$ cat src/rtl/instr_decode_stage_pkg.sv
// Shared decode types and constants for the instruction decode stage.
// Combinational only; no latency or backpressure.
package instr_decode_stage_pkg;

  localparam int INSTR_LEN = 32;
  localparam int OPC_W     = 11;

  typedef enum logic [2:0] {
    FMT_R  = 3'd0,
    FMT_I  = 3'd1,
    FMT_D  = 3'd2,
    FMT_B  = 3'd3,
    FMT_CB = 3'd4,
    FMT_IW = 3'd5
  } fmt_e;

  // Exact-match opcodes; wildcard groups (B/CB/IW/I) live in the classifier casez.
  localparam logic [OPC_W-1:0] OP_STUR   = 11'b11111000000;
  localparam logic [OPC_W-1:0] OP_LDUR   = 11'b11111000010;
  localparam logic [OPC_W-1:0] OP_STURW  = 11'b10111000000;
  localparam logic [OPC_W-1:0] OP_LDURSW = 11'b10111000100;
  localparam logic [OPC_W-1:0] OP_STURH  = 11'b01111000000;
  localparam logic [OPC_W-1:0] OP_LDURH  = 11'b01111000010;
  localparam logic [OPC_W-1:0] OP_STURB  = 11'b00111000000;
  localparam logic [OPC_W-1:0] OP_LDURB  = 11'b00111000010;
  localparam logic [OPC_W-1:0] OP_STXR   = 11'b11001000000;
  localparam logic [OPC_W-1:0] OP_LDXR   = 11'b11001000010;

  localparam logic [OPC_W-1:0] OP_ADD    = 11'b10001011000;
  localparam logic [OPC_W-1:0] OP_ADDS   = 11'b10101011000;
  localparam logic [OPC_W-1:0] OP_SUB    = 11'b11001011000;
  localparam logic [OPC_W-1:0] OP_SUBS   = 11'b11101011000;
  localparam logic [OPC_W-1:0] OP_AND    = 11'b10001010000;
  localparam logic [OPC_W-1:0] OP_ANDS   = 11'b11101010000;
  localparam logic [OPC_W-1:0] OP_ORR    = 11'b10101010000;
  localparam logic [OPC_W-1:0] OP_EOR    = 11'b11001010000;
  localparam logic [OPC_W-1:0] OP_LSL    = 11'b11010011011;
  localparam logic [OPC_W-1:0] OP_LSR    = 11'b11010011010;
  localparam logic [OPC_W-1:0] OP_BR     = 11'b11010110000;

  typedef struct packed {
    logic [OPC_W-1:0] opcode;
    fmt_e             fmt;
    logic [4:0]       rm;
    logic [4:0]       rn;
    logic [4:0]       rd;
    logic [5:0]       shamt;
    logic [1:0]       hw;
    logic             illegal;
  } dec_hdr_t;

  localparam int HDR_W = $bits(dec_hdr_t);

endpackage

$ cat src/rtl/fifo.sv
// Generic small FIFO (DEPTH 1 or 2) with registered storage and full-based ready.
// Latency: 1 cycle push-to-pop; push_rdy derives from occupancy only, never from pop_rdy.
module fifo #(
  parameter int WIDTH = 8,
  parameter int DEPTH = 2
) (
  input  logic             clk,
  input  logic             reset_n,
  input  logic             push_vld,
  output logic             push_rdy,
  input  logic [WIDTH-1:0] push_dat,
  output logic             pop_vld,
  input  logic             pop_rdy,
  output logic [WIDTH-1:0] pop_dat
);

  logic [WIDTH-1:0] mem [DEPTH];
  logic             wr_ptr;
  logic             rd_ptr;
  logic [1:0]       cnt;
  logic             push;
  logic             pop;

  assign push_rdy = (cnt < 2'(DEPTH));
  assign pop_vld  = (cnt != 2'd0);
  assign pop_dat  = mem[rd_ptr];
  assign push     = push_vld & push_rdy;
  assign pop      = pop_vld & pop_rdy;

  always_ff @(posedge clk or negedge reset_n) begin
    if (!reset_n) begin
      cnt    <= 2'd0;
      wr_ptr <= 1'b0;
      rd_ptr <= 1'b0;
      for (int i = 0; i < DEPTH; i++) mem[i] <= '0;
    end else begin
      if (push) begin
        mem[wr_ptr] <= push_dat;
        wr_ptr      <= (DEPTH == 1) ? 1'b0 : ~wr_ptr;
      end
      if (pop) rd_ptr <= (DEPTH == 1) ? 1'b0 : ~rd_ptr;
      cnt <= cnt + 2'(push) - 2'(pop);
    end
  end

endmodule

$ cat src/rtl/instr_fmt_classify.sv
// LEGv8 format classifier and immediate extender; purely combinational.
// Zero latency, no backpressure; first matching format group wins.
import instr_decode_stage_pkg::*;

module instr_fmt_classify #(
  parameter int DATA_WIDTH = 64
) (
  input  logic [INSTR_LEN-1:0]  instr,
  output fmt_e                  fmt,
  output logic                  illegal,
  output logic [DATA_WIDTH-1:0] imm_ext
);

  logic [OPC_W-1:0] op;
  logic [63:0]      imm_wide;
  logic [63:0]      iw_val;

  assign op      = instr[31:21];
  // hw>=2 pushes the halfword past bit 31, so truncation yields 0 for 32-bit builds.
  assign iw_val  = {48'b0, instr[20:5]} << {instr[22:21], 4'b0000};
  assign imm_ext = imm_wide[DATA_WIDTH-1:0];

  always_comb begin
    fmt      = FMT_R;
    illegal  = 1'b0;
    imm_wide = '0;
    casez (op)
      11'b?00101?????: begin
        fmt      = FMT_B;
        imm_wide = 64'($signed({instr[25:0], 2'b00}));
      end
      11'b1011010????, 11'b01010100???: begin
        fmt      = FMT_CB;
        imm_wide = 64'($signed({instr[23:5], 2'b00}));
      end
      11'b11?100101??: begin
        fmt      = FMT_IW;
        imm_wide = iw_val;
      end
      11'b1001000100?, 11'b1011000100?, 11'b1101000100?, 11'b1111000100?,
      11'b1001001000?, 11'b1111001000?, 11'b1011001000?, 11'b1101001000?: begin
        fmt      = FMT_I;
        imm_wide = {52'b0, instr[21:10]};
      end
      OP_STUR, OP_LDUR, OP_STURW, OP_LDURSW, OP_STURH,
      OP_LDURH, OP_STURB, OP_LDURB, OP_STXR, OP_LDXR: begin
        fmt      = FMT_D;
        imm_wide = 64'($signed(instr[20:12]));
      end
      OP_ADD, OP_ADDS, OP_SUB, OP_SUBS, OP_AND, OP_ANDS,
      OP_ORR, OP_EOR, OP_LSL, OP_LSR, OP_BR: begin
        fmt      = FMT_R;
        imm_wide = {58'b0, instr[15:10]};
      end
      default: illegal = 1'b1;
    endcase
  end

endmodule

$ cat src/rtl/instr_decode_stage.sv
// Registered LEGv8 decode stage; 1-cycle latency, full throughput; optional INSTR_DECODE_STATS_EN counters.
// Backpressure: SKID_DEPTH-entry output buffer; in_ready depends only on occupancy.
import instr_decode_stage_pkg::*;

module instr_decode_stage #(
  parameter int INSTR_LEN  = 32,
  parameter int DATA_WIDTH = 64,
  parameter int SKID_DEPTH = 2
) (
  input  logic                  clk,
  input  logic                  reset_n,
  input  logic                  in_valid,
  input  logic [INSTR_LEN-1:0]  in_instr,
  output logic                  in_ready,
  output logic                  out_valid,
  input  logic                  out_ready,
  output logic [10:0]           out_opcode,
  output logic [2:0]            out_fmt,
  output logic [4:0]            out_rm,
  output logic [4:0]            out_rn,
  output logic [4:0]            out_rd,
  output logic [5:0]            out_shamt,
  output logic [1:0]            out_hw,
  output logic [DATA_WIDTH-1:0] out_imm_ext,
  output logic                  out_illegal
`ifdef INSTR_DECODE_STATS_EN
  ,
  output logic [31:0]           stat_decoded,
  output logic [31:0]           stat_illegal
`endif
);

  localparam int BUF_W = HDR_W + DATA_WIDTH;

  fmt_e                  c_fmt;
  logic                  c_illegal;
  logic [DATA_WIDTH-1:0] c_imm;
  dec_hdr_t              c_hdr;
  dec_hdr_t              q_hdr;
  logic [BUF_W-1:0]      pop_dat;

  instr_fmt_classify #(.DATA_WIDTH(DATA_WIDTH)) u_classify (
    .instr   (in_instr),
    .fmt     (c_fmt),
    .illegal (c_illegal),
    .imm_ext (c_imm)
  );

  always_comb begin
    c_hdr         = '0;
    c_hdr.opcode  = in_instr[31:21];
    c_hdr.fmt     = c_fmt;
    c_hdr.rm      = in_instr[20:16];
    c_hdr.rn      = in_instr[9:5];
    c_hdr.rd      = in_instr[4:0];
    c_hdr.shamt   = in_instr[15:10];
    c_hdr.hw      = in_instr[22:21];
    c_hdr.illegal = c_illegal;
  end

  fifo #(.WIDTH(BUF_W), .DEPTH(SKID_DEPTH)) u_skid (
    .clk      (clk),
    .reset_n  (reset_n),
    .push_vld (in_valid),
    .push_rdy (in_ready),
    .push_dat ({c_hdr, c_imm}),
    .pop_vld  (out_valid),
    .pop_rdy  (out_ready),
    .pop_dat  (pop_dat)
  );

  assign q_hdr       = pop_dat[BUF_W-1 -: HDR_W];
  assign out_imm_ext = pop_dat[DATA_WIDTH-1:0];
  assign out_opcode  = q_hdr.opcode;
  assign out_fmt     = q_hdr.fmt;
  assign out_rm      = q_hdr.rm;
  assign out_rn      = q_hdr.rn;
  assign out_rd      = q_hdr.rd;
  assign out_shamt   = q_hdr.shamt;
  assign out_hw      = q_hdr.hw;
  assign out_illegal = q_hdr.illegal;

`ifdef INSTR_DECODE_STATS_EN
  logic out_fire;
  assign out_fire = out_valid & out_ready;

  always_ff @(posedge clk or negedge reset_n) begin
    if (!reset_n) begin
      stat_decoded <= '0;
      stat_illegal <= '0;
    end else if (out_fire) begin
      if (stat_decoded != '1) stat_decoded <= stat_decoded + 32'd1;
      if (q_hdr.illegal && stat_illegal != '1) stat_illegal <= stat_illegal + 32'd1;
    end
  end
`else
`endif

endmodule

$ cat config.mk
export PLATFORM = ihp-sg13g2
export DESIGN_NAME = instr_decode_stage
export DESIGN_NICKNAME = d
export VERILOG_FILES = /design/src/rtl/instr_decode_stage_pkg.sv /design/src/rtl/fifo.sv /design/src/rtl/instr_fmt_classify.sv /design/src/rtl/instr_decode_stage.sv
export SDC_FILE = /design/constraint.sdc
export NUM_CORES = 1
export LEC_CHECK = 0
export ABC_AREA = 1
export CAP_MARGIN = 20
export CORE_MARGIN = 20
export CORE_UTILIZATION = 29
export DETAILED_ROUTE_END_ITERATION = 8
export DONT_BUFFER_PORTS = 1
export GPL_TIMING_DRIVEN = 0
export PLACE_DENSITY = 0.52
export SLEW_MARGIN = 5
export SYNTH_ARGS = -nofsm -noshare
export SYNTH_HDL_FRONTEND = slang
export SYNTH_SLANG_ARGS = --single-unit
$ cat constraint.sdc
create_clock -name clk -period 1.3 [get_ports clk]
set_clock_uncertainty 0.05 [all_clocks]
set_input_delay 0.13 -clock clk [delete_from_list [all_inputs] [get_ports clk]]
set_output_delay 0.13 -clock clk [all_outputs]
set_load 0.02 [all_outputs]
==> impl_metrics.env <==
export IMPL_routed_wl_um=55200
export IMPL_p_int_mw=17.5
export IMPL_drc=0
export IMPL_clkPwrFrac_pct=22.6
export IMPL_fmax_mhz=723
export IMPL_clock_latency_ns=0.30
export IMPL_rr_worst_depth=11
export IMPL_layout_common_cells="465 x nand2_1, 202 x dfrbpq_1, 86 x nor2_1"
export IMPL_seq_power_share_pct=46.7
export IMPL_drv_cap=0
export IMPL_cts_tree="built"
export IMPL_grt_max_degree=205
export IMPL_viasPerCell=6.39
export IMPL_fill_cells=4170
export IMPL_switchingPower_mw=6.06
export IMPL_grt_pass1_wl_um=78500
export IMPL_worst_setup_path_end_kind="primary output"
export IMPL_relSlewSlack_pct=81.5
export IMPL_start_util_pct=29.7
export IMPL_drv_slew=0
export IMPL_num_vias=9172
export IMPL_wl_per_cell_um=38.4
export IMPL_r2r_end="u_skid.mem[122]"
export IMPL_die_width_um=299
export IMPL_placed_cells=1345
export IMPL_hpwl_um=41200
export IMPL_ios=140
export IMPL_post_route_util_pct=36.1
export IMPL_cts_clk_slew_worst_paths_ns=0.03
export IMPL_drive_gt1_share_pct=19.2
export IMPL_pwr_density_cell_nw_per_um2=997
export IMPL_hold_worst_slack_ns=-0.0722
export IMPL_final_common_cell="nand2_1"
export IMPL_syn_num_nets=1294
export IMPL_hold_viol=40
export IMPL_timing_worst_setup_path_type="reg2out"
export IMPL_netlist_area_um2=19500
export IMPL_arrival_ns=1.20
export IMPL_die_area_um2=89400
export IMPL_ir_drop_mv=56.7
export IMPL_fin_nets=1470
export IMPL_synth_seq_area_share_pct=51.4
export IMPL_fanout_violations=0
export IMPL_grt_ovfl_total=0
export IMPL_hp_class="in2async"
export IMPL_grt_pass1_vias=9432
export IMPL_h_tree_depth=2
export IMPL_timing_rr_start="u_skid.cnt[1]"
export IMPL_fin_crit_sh_pct=106
export IMPL_cts_sinks=204
export IMPL_fin_cells=1435
export IMPL_path_max_fanout=7
export IMPL_syn_avg_cell_area_um2=15.5
export IMPL_start_kind="flip-flop"
export IMPL_rsz0062_at_grt="true"
export IMPL_rows=67
export IMPL_diodes=0
export IMPL_status="complete, but fails checks"
export IMPL_portBuffers=0
export IMPL_nWellTaps=0
export IMPL_switching_share_pct=25.8
export IMPL_comb_power_share_pct=30.6
export IMPL_chipHeight_um=299
export IMPL_dr_pass1_iters=5
export IMPL_area_growth_pct=21.5
export IMPL_r2r_slack_ns=0.07
export IMPL_gp_congestion=0.517
export IMPL_synthCells=1258
export IMPL_yosys_warnings=1
export IMPL_cts_root_buffer="buf_8"
export IMPL_final_min_clock_period_ns=1.38
export IMPL_total_leakage_power_nw=2790
export IMPL_postRouteAntennaNets=0
export IMPL_detail_route_iter0_violations=512
export IMPL_clockBufferDepth=3
export IMPL_worst_slack_ns=-0.0834
export IMPL_core_area_um2=65500
export IMPL_required_ns=1.12
export IMPL_worst_pin_slew_ns=0.463
export IMPL_setup_viol=51
export IMPL_antenna_found_initial=1
export IMPL_cts_buffers=31
export IMPL_ys_types=26
export IMPL_grt_use_total_pct=7.93
export IMPL_ys_seq_elements=204
export IMPL_power_total_mw=23.5
export IMPL_violations="negative hold slack, negative setup slack"
layout make-up:
class	instances	area [µm²]	area share, %
clock inverter	1	10.9	0.0461
timing repair buffer	145	2180	9.21
sequential	204	10000	42.3
inverter	48	288	1.22
buffer	101	1400	5.94
clock buffer	33	1390	5.88
multi-input combinational	903	8360	35.4
cell families after synthesis:
logic type	share of synthesized area, %
AND/OR/NAND/NOR	28.4
buffers and inverters	6.43
AO/OA/AOI/OAI	4.47
flip-flops	51.4
XOR/XNOR	0.149
multiplexers	9.14
through the flow:
step	cell area, µm²	worst slack, ns	setup TNS, ns
floorplan	19500	0.0908	0
global placement	19500	-0.374	-49.58
detailed placement	20100	-0.697	-120.97
CTS	23000	-0.0868	-3.02
global route	23600	-0.139	-7.39
finish	23600	-0.0834	-0.874
synthesized netlist by cell type, drive strengths merged:
| master | instances | share of area, % |
|---|---|---|
| buf | 103 | 5.0 |
| xnor2 | 1 | 0.075 |
| a22oi | 2 | 0.11 |
| dfrbpq | 204 | 51 |
| nand2 | 471 | 18 |
| nor2b | 8 | 0.39 |
| and2 | 3 | 0.14 |
| a21o | 1 | 0.065 |
| nand4 | 51 | 2.9 |
| nand3b | 1 | 0.065 |
| mux2 | 98 | 9.1 |
| nor3 | 6 | 0.28 |
| xor2 | 1 | 0.075 |
| inv | 48 | 1.4 |
| o21ai | 20 | 0.93 |
| nor2 | 94 | 3.6 |
| a21oi | 72 | 3.4 |
| nand3 | 74 | 3.5 |
worst max-delay path, stage by stage, from the launching register on:
cell and delay (ns):
dfrbpq_2 0.20, buf_8 0.09, buf_16 0.08, buf_16 0.07
buf_16 0.07, buf_1 0.07, o21ai_1 0.32
registers in the layout (all words and copies together) (netlist names):
name           cells
u_skid.cnt         2
u_skid.mem       200
u_skid.rd_ptr      1
u_skid.wr_ptr      1
layer usage:
layer	wire (µm)	global-route usage (%)
Metal5	83	0
Metal3	27500	14.3
Metal2	26100	17.6
Metal4	1440	0.0528
what timing repair did:
item                                    CTS  global route
hold buffers                             19             0
setup buffers                            22            17
endpoints found under the setup margin  294           271
hold endpoints to repair                 39             0
resized for setup                       212            83
pin swaps                                19            10
worst max path at each step:
stage,cells past startpoint,endpoint,from,slack [ns]
6_report,6,out_imm_ext[12],u_skid.rd_ptr,-0.08
5_1_grt,5,out_fmt[0],u_skid.rd_ptr,-0.14
4_1_cts,5,out_fmt[0],u_skid.rd_ptr,-0.09
3_5_place_dp,10,u_skid.mem[89],u_skid.cnt[1],-0.70
3_3_place_gp,5,out_opcode[1],u_skid.rd_ptr,-0.37
2_1_floorplan,5,out_opcode[0],u_skid.rd_ptr,0.09
power by group through the flow:
stage / clock network (mW) / logic (mW) / registers [mW]
after CTS: 5.34 / 6.72 / 11.0
after global routing: 5.57 / 7.79 / 11.1
final: 5.33 / 7.21 / 11.0
after global placement: 0 / 4.99 / 11.0
after detailed placement: 0 / 5.36 / 11.0
after floorplan: 0 / 3.54 / 10.9
Power figures use the tool's default switching activity.
